## src/rtl/decode_stage_pipe.sv

```systemverilog
// rtl/decode_stage_pipe.sv - RV32I decode stage with operand forwarding, load-use stall and registered ID/EX slot
module decode_stage_pipe #(
    parameter int XLEN      = 32,
    parameter int PC_WIDTH  = 32,
    parameter int NUM_FWD   = 2,
    parameter int CNT_WIDTH = 16
) (
    input  logic                    clk_i,
    input  logic                    rst_n_i,
    input  logic                    in_valid_i,
    output logic                    in_ready_o,
    input  logic [PC_WIDTH-1:0]     pc_i,
    input  logic [31:0]             instr_i,
    output logic [4:0]              rs1_idx_o,
    output logic [4:0]              rs2_idx_o,
    input  logic [XLEN-1:0]         rs1_rdata_i,
    input  logic [XLEN-1:0]         rs2_rdata_i,
    input  logic [NUM_FWD-1:0]      fwd_rd_en_i,
    input  logic [5*NUM_FWD-1:0]    fwd_rd_idx_i,
    input  logic [XLEN*NUM_FWD-1:0] fwd_rd_wdata_i,
    input  logic [NUM_FWD-1:0]      fwd_is_load_i,
    input  logic                    flush_i,
    output logic                    out_valid_o,
    input  logic                    out_ready_i,
    output logic [PC_WIDTH-1:0]     out_pc_o,
    output logic [31:0]             out_instr_o,
    output logic [XLEN-1:0]         out_rs1_rdata_o,
    output logic [XLEN-1:0]         out_rs2_rdata_o,
    output logic [XLEN-1:0]         out_imm_o,
    output logic [4:0]              out_rd_idx_o,
    output logic                    out_rd_en_o,
    output logic                    out_illegal_o,
    output logic [CNT_WIDTH-1:0]    stall_cnt_o
);

    localparam logic [6:0] OPC_LOAD   = 7'b0000011;
    localparam logic [6:0] OPC_OP_IMM = 7'b0010011;
    localparam logic [6:0] OPC_AUIPC  = 7'b0010111;
    localparam logic [6:0] OPC_STORE  = 7'b0100011;
    localparam logic [6:0] OPC_OP     = 7'b0110011;
    localparam logic [6:0] OPC_LUI    = 7'b0110111;
    localparam logic [6:0] OPC_BRANCH = 7'b1100011;
    localparam logic [6:0] OPC_JALR   = 7'b1100111;
    localparam logic [6:0] OPC_JAL    = 7'b1101111;
    localparam logic [6:0] OPC_SYSTEM = 7'b1110011;

    logic [6:0]      opcode;
    logic [4:0]      rd;
    logic            rs1_en;
    logic            rs2_en;
    logic            rd_sel;
    logic            rd_en;
    logic            illegal;
    logic [XLEN-1:0] imm;
    logic [XLEN-1:0] rs1_val;
    logic [XLEN-1:0] rs2_val;
    logic            rs1_load;
    logic            rs2_load;
    logic            hazard;

    assign opcode    = instr_i[6:0];
    assign rd        = instr_i[11:7];
    assign rs1_idx_o = instr_i[19:15];
    assign rs2_idx_o = instr_i[24:20];

    always_comb begin
        rs1_en  = 1'b0;
        rs2_en  = 1'b0;
        rd_sel  = 1'b0;
        illegal = 1'b0;
        imm     = '0;
        case (opcode)
            OPC_OP_IMM, OPC_LOAD, OPC_JALR: begin
                rs1_en = 1'b1;
                rd_sel = 1'b1;
                imm    = XLEN'($signed(instr_i[31:20]));
            end
            OPC_OP: begin
                rs1_en = 1'b1;
                rs2_en = 1'b1;
                rd_sel = 1'b1;
            end
            OPC_BRANCH: begin
                rs1_en = 1'b1;
                rs2_en = 1'b1;
                imm    = XLEN'($signed({instr_i[31], instr_i[7], instr_i[30:25],
                                        instr_i[11:8], 1'b0}));
            end
            OPC_JAL: begin
                rd_sel = 1'b1;
                imm    = XLEN'($signed({instr_i[31], instr_i[19:12], instr_i[20],
                                        instr_i[30:21], 1'b0}));
            end
            OPC_LUI, OPC_AUIPC: begin
                rd_sel = 1'b1;
                imm    = XLEN'($signed({instr_i[31:12], 12'b0}));
            end
            OPC_SYSTEM: begin
                rd_sel = 1'b1;
                rs1_en = ~instr_i[14];
            end
            OPC_STORE: begin
                rs1_en = 1'b1;
                rs2_en = 1'b1;
                imm    = XLEN'($signed({instr_i[31:25], instr_i[11:7]}));
            end
            default: illegal = 1'b1;
        endcase
    end

    assign rd_en = rd_sel & (rd != 5'd0);

    // Walk from lowest priority upward so the lowest matching source wins.
    always_comb begin
        rs1_val  = rs1_rdata_i;
        rs2_val  = rs2_rdata_i;
        rs1_load = 1'b0;
        rs2_load = 1'b0;
        for (int k = NUM_FWD - 1; k >= 0; k--) begin
            if (fwd_rd_en_i[k] && rs1_en && (rs1_idx_o != 5'd0) &&
                (rs1_idx_o == fwd_rd_idx_i[5*k +: 5])) begin
                rs1_val  = fwd_rd_wdata_i[XLEN*k +: XLEN];
                rs1_load = fwd_is_load_i[k];
            end
            if (fwd_rd_en_i[k] && rs2_en && (rs2_idx_o != 5'd0) &&
                (rs2_idx_o == fwd_rd_idx_i[5*k +: 5])) begin
                rs2_val  = fwd_rd_wdata_i[XLEN*k +: XLEN];
                rs2_load = fwd_is_load_i[k];
            end
        end
    end

    assign hazard     = in_valid_i & (rs1_load | rs2_load);
    assign in_ready_o = (~out_valid_o | out_ready_i) & ~hazard & ~flush_i;

    always_ff @(posedge clk_i) begin
        if (!rst_n_i) begin
            out_valid_o     <= 1'b0;
            out_pc_o        <= '0;
            out_instr_o     <= '0;
            out_rs1_rdata_o <= '0;
            out_rs2_rdata_o <= '0;
            out_imm_o       <= '0;
            out_rd_idx_o    <= '0;
            out_rd_en_o     <= 1'b0;
            out_illegal_o   <= 1'b0;
        end else if (flush_i) begin
            out_valid_o <= 1'b0;
        end else if (in_valid_i && in_ready_o) begin
            out_valid_o     <= 1'b1;
            out_pc_o        <= pc_i;
            out_instr_o     <= instr_i;
            out_rs1_rdata_o <= rs1_val;
            out_rs2_rdata_o <= rs2_val;
            out_imm_o       <= imm;
            out_rd_idx_o    <= rd;
            out_rd_en_o     <= rd_en;
            out_illegal_o   <= illegal;
        end else if (out_ready_i) begin
            out_valid_o <= 1'b0;
        end
    end

    always_ff @(posedge clk_i) begin
        if (!rst_n_i) begin
            stall_cnt_o <= '0;
        end else if (hazard && !flush_i && (stall_cnt_o != {CNT_WIDTH{1'b1}})) begin
            stall_cnt_o <= stall_cnt_o + CNT_WIDTH'(1);
        end
    end

endmodule

```

## config.mk

```make
export PLATFORM = asap7
export DESIGN_NAME = decode_stage_pipe
export DESIGN_NICKNAME = d
export VERILOG_FILES = /design/src/rtl/decode_stage_pipe.sv
export SDC_FILE = /design/constraint.sdc
export NUM_CORES = 1
export LEC_CHECK = 0
export ABC_AREA = 0
export BUFFER_PORTS_ARGS = -buffer_cell BUFx4_ASAP7_75t_R
export CAP_MARGIN = 20
export CORE_MARGIN = 1.2
export CORE_UTILIZATION = 52
export CORNER = BC
export CTS_CLUSTER_DIAMETER = 30
export CTS_CLUSTER_SIZE = 40
export DETAILED_ROUTE_END_ITERATION = 12
export MAX_ROUTING_LAYER = M5
export PLACE_DENSITY = 0.82
export SYNTH_ARGS = -nofsm -noshare
export SYNTH_HDL_FRONTEND = slang
export SYNTH_SLANG_ARGS = --single-unit
```

## constraint.sdc

```tcl
# times in ps, capacitances in fF
create_clock -name clk_i -period 360 [get_ports clk_i]
set_input_delay 72 -clock clk_i [delete_from_list [all_inputs] [get_ports clk_i]]
set_output_delay 72 -clock clk_i [all_outputs]
set_load 1 [all_outputs]
```

==> results of run 1 <==
[layer usage]
metal	vias up	part of all wire, %
M1	5067	-
M2	7047	35
M3	1196	45
M4	253	14
M5	0	5.9
M6	0	0
M7	-	0
[cells in the final DEF, fill, tap and decap left out, drive strengths merged, types with 2 or more instances in the layout]
cell,synthesis,final
BUF,135,459
INV,194,199
AO21,188,188
DFFHQN,179,179
OA21,164,164
OA211,157,157
OR3,56,56
AND4,46,46
AND3,25,25
NAND2,24,24
XNOR2,18,18
AND2,14,14
AOI221,12,12
NOR2,8,8
CKINVDC,0,8
AO32,7,7
OR4,6,6
OR5,4,4
AOI211,4,4
OR2,4,4
AND5,3,3
NAND3,2,2
AOI21,2,2
OAI21,2,2
[through the flow]
step	setup slack (ps)	total power, mW	util [%]	instance area [um2]
2_1_floorplan	28.2	1.07	-	149
3_3_place_gp	22.6	1.26	66.5	187
3_5_place_dp	21.0	1.26	66.5	187
4_1_cts	19.4	1.91	68.9	194
5_1_grt	14.4	1.95	68.9	194
6_report	19.5	1.91	68.9	194
[how the worst max path moves through the flow]
stage	to	startpoint	cells past startpoint	slack (ps)
finish	in_ready_o	instr_i[19]	8	20
CTS	in_ready_o	instr_i[19]	8	19
global route	in_ready_o	instr_i[19]	8	14
global placement	in_ready_o	instr_i[19]	8	23
floorplan	in_ready_o	instr_i[20]	9	28
detailed placement	in_ready_o	instr_i[19]	8	21
[kinds of logic after synthesis]
logic type                count (synthesis)
AOI/OAI and AO/OA                       542
buffers and inverters                   329
and+or+nand+nor                         192
DFF                                     179
xor gates and xnor gates                 18
[flip-flops by register name, summed over array words and instances (netlist names), 16 cells and up]
signal	count
out_instr_o	32
stall_cnt_o	16
out_imm_o	32
out_rs2_rdata_o	32
out_rs1_rdata_o	32
out_pc_o	32
[power by group]
part           switching [mW]  internal (mW)
logic                   0.168          0.261
clock network           0.349          0.321
registers              0.0124          0.798
[layout make-up]
type                       instances  share of cell area (%)
tap                              124                    1.86
timing repair buffer             440                    23.3
inverter                         194                    4.37
clock inverter                    13                    1.63
clock buffer                      19                    1.89
sequential                       179                    26.9
multi-input combinational        752                    40.1
[worst max-delay path, stage by stage]
cell,delay [ps]
BUFx4,20
XNOR2x2,21
AND4x1,22
AND4x1,39
AO22x1,23
AO222x2,28
AOI211x1,17
BUFx4,23
==> summary.md, run 1 <==
| Metric | Value |
|---|---|
| Clock skew | 4.39 ps |
| M4 global-route usage | 6.29% |
| Syn. warnings | 1 |
| R2R depth | 7 |
| Largest net degree at the start of global routing | 95 |
| Yosys top cell by area | DFFHQNx1 |
| Hold Buf Count CTS | 0 |
| Clock sink total | 179 |
| Count leader, synth | INVx1 |
| Largest family of logic cells by synthesized area | compound AO/OA/AOI/OAI gates |
| Post-synth top flop | DFFHQNx1 |
| Post-synthesis adder-cell area fraction | 0% |
| DRC | 0 |
| Critical path data required time | 288 ps |
| Nets | 1795 |
| Syn avg cell area | between 0.1 and 0.15 um2 |
| Crit path kind | primary input to primary output |
| Hold WC Path Type | primary input to flop |
| Port buffer count | roughly 410 |
| Xor and xnor area share after synthesis | under 10% |
| Async set-reset flop share out of synthesis | 0% |
| GR Layer Usage M2 | 32.4% |
| Final period utilization | 94.6% |
| Max-slew violations | 0 |
| DR WL M3 | about 2000 um |
| LEAKAGE | 131 nW |
| Vias post-DR | approximately 14000 |
| Final setup viols | 0 |
| First-pass GRT wire length | between 6000 and 7000 um |
| Net Count, Synth | between 1000 and 1500 |
| Simple-Gate Fraction of Synth Area | approximately 12% |
| CP Launch Type | primary input |
| 1st-pass router iterations | 4 |
| Antenna diodes | 0 |
| Final Critical Period | 340 ps |
| Arrival @ worst endpoint | 268 ps |
| Max_slew headroom | 36.9% |
| Share of the synthesized area in the top cell type | 35.1% |
| CP max FO | 6 |
| Post-synthesis compound-gate area fraction | 38.3% |
| Hold path cells | 2 |
| Initial Utilization | 52.7% |
| Area Overhead vs Synth | 30.7% |
| Hold wc startpoint | pc_i[21] |
| Total gr overflow | 0 |
| CP Capture Type | primary output |
| Die height | 19.3 um |
| DR WL/cell | 2.66 um |
| DR WL M4 | 660 um |
| Clk root buf | BUFx4 |
| Synthesized cell area | between 100 and 150 um2 |
| Worst flop-to-flop path endpoint | stall_cnt_o[7] |
| FMAX | around 2900 MHz |
| Number of I/O pins | roughly 410 |
| Post-DRT Antenna Nets | 0 |
| Clk slew on worst S/H paths | around 17 ps |
| RSZ-0062 raised after global routing | no |
| H-tree depth | 4 |
| Filler instances | 1441 |
| Yosys reg bits | between 150 and 200 |
| Total CTS buffers | 17 |
| Layout cell share with drive strength beyond 1 | 52.2% |
| Final Instance Count excl. Fillers | 1721 |
| Std cell rows | 62 |
| Synth top cells by count | 194 x INVx1, 188 x AO21x1, 179 x DFFHQNx1, 164 x OA21x2, 157 x OA211x2 |
| Clock buffer depth | 2 |
| WHS Endpoint | out_pc_o[21] |
| Die W | 19.3 um |
| Placed insts | 1689 |
| Gpl congestion | 0.680 |
| GRT busiest layer | M2 |
| DP HPWL | 3400 um |
| Peak VDD IR | 4.65 mV |
| Final Hold Viols | 0 |
| GR Util M3 | 26.8% |
| Core area | around 280 um2 |
| Full die area | 373 um2 |
| Post-synth cell types | 35 |
| CTS tree | built |
| Max Cap Viol | 0 |
| Via-to-Cell Ratio | 7.88 |
| Initial DRC count | between 400 and 500 |
| Syn Inst Count | 1260 |
| Setup bufs post-CTS | 0 |
| Setup_tns | 0 ps |
| M2 Routed Length | 1610 um |
| All-Layer GR Usage | 18.6% |
| Post-cts gate resize count | 0 |
| Reg2reg setup slack | 96 ps |
| Multi-input logic area | 78.0 um2 |
| Slew @ Worst Pin | 202 ps |
| Register area share after synthesis | 35.1% |
| Worst skew pair latency | between 60 and 70 ps |
| Reg area | between 50 and 60 um2 |
| Vias in the first global route | between 10000 and 15000 |
| Pwr/cell area | 9820 nW/um2 |
| WL final | 4580 um |
| Hold Slack | 30.2 ps |
| Outcome | finished, final reports clean |
| Area contributors post-synth | DFFHQNx1 35%, OA211x2 12%, OA21x2 11% |
| Worst r2r src | stall_cnt_o[1] |
Note: power is estimated with default switching activity, not from simulation.
==> run 2, diff against run 1 <==
PLACE_DENSITY = 0.81   (was 0.82)
==> run 2 against run 1 <==
  * Wire length up 0.85%
  * Via count is 1.5% higher
  * Non-clock buffer count fell by 3
  * Critical path depth did not move
  * Register-to-register slack barely moved
  * Flip-flop and latch count stayed put
  * Fmax grew 0.29%
==> summary.md, run 2 (synthesized netlist as in run 1, its figures left out) <==
| Metric | Value |
|---|---|
| Outcome | finished, final reports clean (unchanged) |
| Via-to-Cell Ratio | 8.02 (was 7.88) |
| Die W | 19.3 um (unchanged) |
| Worst skew pair latency | 64 ps (was 65 ps) |
| Crit path kind | primary input to primary output (unchanged) |
| First-pass GRT wire length | 6720 um (about the same) |
| Setup_tns | 0 ps (unchanged) |
| Hold path cells | 2 (unchanged) |
| Vias in the first global route | 12200 (about the same) |
| Clk root buf | BUFx4 (unchanged) |
| Commonest non-fill, non-tap cell in the layout | BUFx4 (unchanged) |
| Slew @ Worst Pin | 125 ps (was 202 ps) |
| Hold Buf Count CTS | 0 (unchanged) |
| Largest net degree at the start of global routing | 76 (was 95) |
| Post-cts gate resize count | 0 (unchanged) |
| Final setup viols | 0 (unchanged) |
| CP Launch Type | primary input (unchanged) |
| Arrival @ worst endpoint | 267 ps (was 268 ps) |
| Number of I/O pins | 406 (unchanged) |
| Antenna diodes | 0 (unchanged) |
| Layout cell share with drive strength beyond 1 | 52.1% (was 52.2%) |
| Filler instances | 1490 (was 1441) |
| DRC | 0 (unchanged) |
| Post-DRT Antenna Nets | 0 (unchanged) |
| Clock skew | 3.42 ps (was 4.39 ps) |
| Std cell rows | 62 (unchanged) |
| Full die area | 373 um2 (unchanged) |
| Final Hold Viols | 0 (unchanged) |
| WL final | 4620 um (was 4580 um) |
| Worst r2r src | stall_cnt_o[1] (unchanged) |
| Peak VDD IR | 4.07 mV (was 4.65 mV) |
| Final Critical Period | 339 ps (was 340 ps) |
| Die height | 19.3 um (unchanged) |
| H-tree depth | 4 (unchanged) |
| Pwr/cell area | 9960 nW/um2 (was 9820 nW/um2) |
| Setup bufs post-CTS | 0 (unchanged) |
| Gpl congestion | 0.640 (was 0.680) |
| CP max FO | 6 (unchanged) |
| Place WS | 22.8 ps (was 21.0 ps) |
| Critical path data required time | 288 ps (about the same) |
| Final period utilization | 94.3% (was 94.6%) |
| 1st-pass router iterations | 4 (unchanged) |
| Clock sink total | 179 (unchanged) |
| Max Cap Viol | 0 (unchanged) |
| Max_slew headroom | 60.9% (was 36.9%) |
| FMAX | 2950 MHz (was 2940 MHz) |
| Hold wc startpoint | pc_i[17] (was pc_i[21]) |
| Nets | 1792 (was 1795) |
| Reg2reg setup slack | 96 ps (about the same) |
| Final Instance Count excl. Fillers | 1718 (was 1721) |
| Area Overhead vs Synth | 30.8% (was 30.7%) |
| Placed insts | 1686 (was 1689) |
| Max-slew violations | 0 (unchanged) |
| Clock buffer depth | 2 (unchanged) |
| Vias post-DR | 13800 (was 13600) |
| R2R depth | 7 (unchanged) |
| Commonest cells after routing, fill and taps aside | 406 x BUFx4, 194 x INVx1, 188 x AO21x1 (unchanged) |
| DR WL/cell | 2.69 um (was 2.66 um) |
| Setup ws final | 20.5 ps (was 19.5 ps) |
| Clk slew on worst S/H paths | 17 ps (about the same) |
| RSZ-0062 raised after global routing | no (unchanged) |
| Hold WC Path Type | primary input to flop (unchanged) |
| CP Capture Type | primary output (unchanged) |
| All-Layer GR Usage | 18.7% (was 18.6%) |
| DP HPWL | 3400 um (about the same) |
| WHS Endpoint | out_pc_o[17] (was out_pc_o[21]) |
| Initial Utilization | 52.7% (unchanged) |
| Initial DRC count | 400 (was 415) |
| Port buffer count | 405 (unchanged) |
| Core area | 282 um2 (unchanged) |
| LEAKAGE | 131 nW (about the same) |
| Worst flop-to-flop path endpoint | stall_cnt_o[7] (unchanged) |
| CTS tree | built (unchanged) |
| Total gr overflow | 0 (unchanged) |
| Total CTS buffers | 17 (unchanged) |
## run 2: layout make-up
type | instances | area [um2] | area share (%)
sequential | 179 | 52.2 | 26.8
tap | 124 | 3.62 | 1.86
inverter | 194 | 8.49 | 4.36
multi-input combinational | 752 | 78.0 | 40.1
timing repair buffer | 437 | 45.1 | 23.2
clock inverter | 12 | 3.09 | 1.59
clock buffer | 20 | 4.07 | 2.09
## run 2: worst max-delay path, cell delays in order
cell      delay, ps
BUFx4            19
XNOR2x2          22
AND4x1           22
AND4x1           39
AO22x1           22
AO222x2          29
AOI211x1         17
BUFx4            22
## run 2: per-stage QoR
stage	cell area (um2)	util, %	power [mW]	hold WS [ps]
floorplan	149	-	1.07	37.0
detailed placement	187	66.4	1.26	39.2
CTS	194	69.0	1.94	29.3
global route	194	69.0	1.98	26.8
global placement	187	66.4	1.26	38.9
finish	194	69.0	1.94	29.9
## run 2: routing by layer
metal / GRT usage (%) / wire length [um] / vias to the layer above
M7: - / 0 / -
M6: - / 0 / 0
M5: 5.47 / 311 / 0
M4: 6.28 / 654 / 272
M3: 26.3 / 2010 / 1209
M2: 32.8 / 1650 / 7228
M1: - / - / 5062
## run 2: how the worst max path moves through the flow
stage                start         endpoint  slack [ps]  cells past startpoint
3_5_place_dp    instr_i[0]  out_instr_o[27]          23                     10
2_1_floorplan  instr_i[20]       in_ready_o          28                      9
6_report       instr_i[18]       in_ready_o          21                      8
3_3_place_gp   instr_i[19]       in_ready_o          24                      8
4_1_cts        instr_i[19]       in_ready_o          23                      8
5_1_grt        instr_i[18]       in_ready_o          16                      8
## run 2: where the power goes
group | internal (mW) | total [mW] | switching [mW]
registers | 0.798 | 0.811 | 0.0124
logic | 0.261 | 0.430 | 0.169
clock network | 0.352 | 0.697 | 0.345
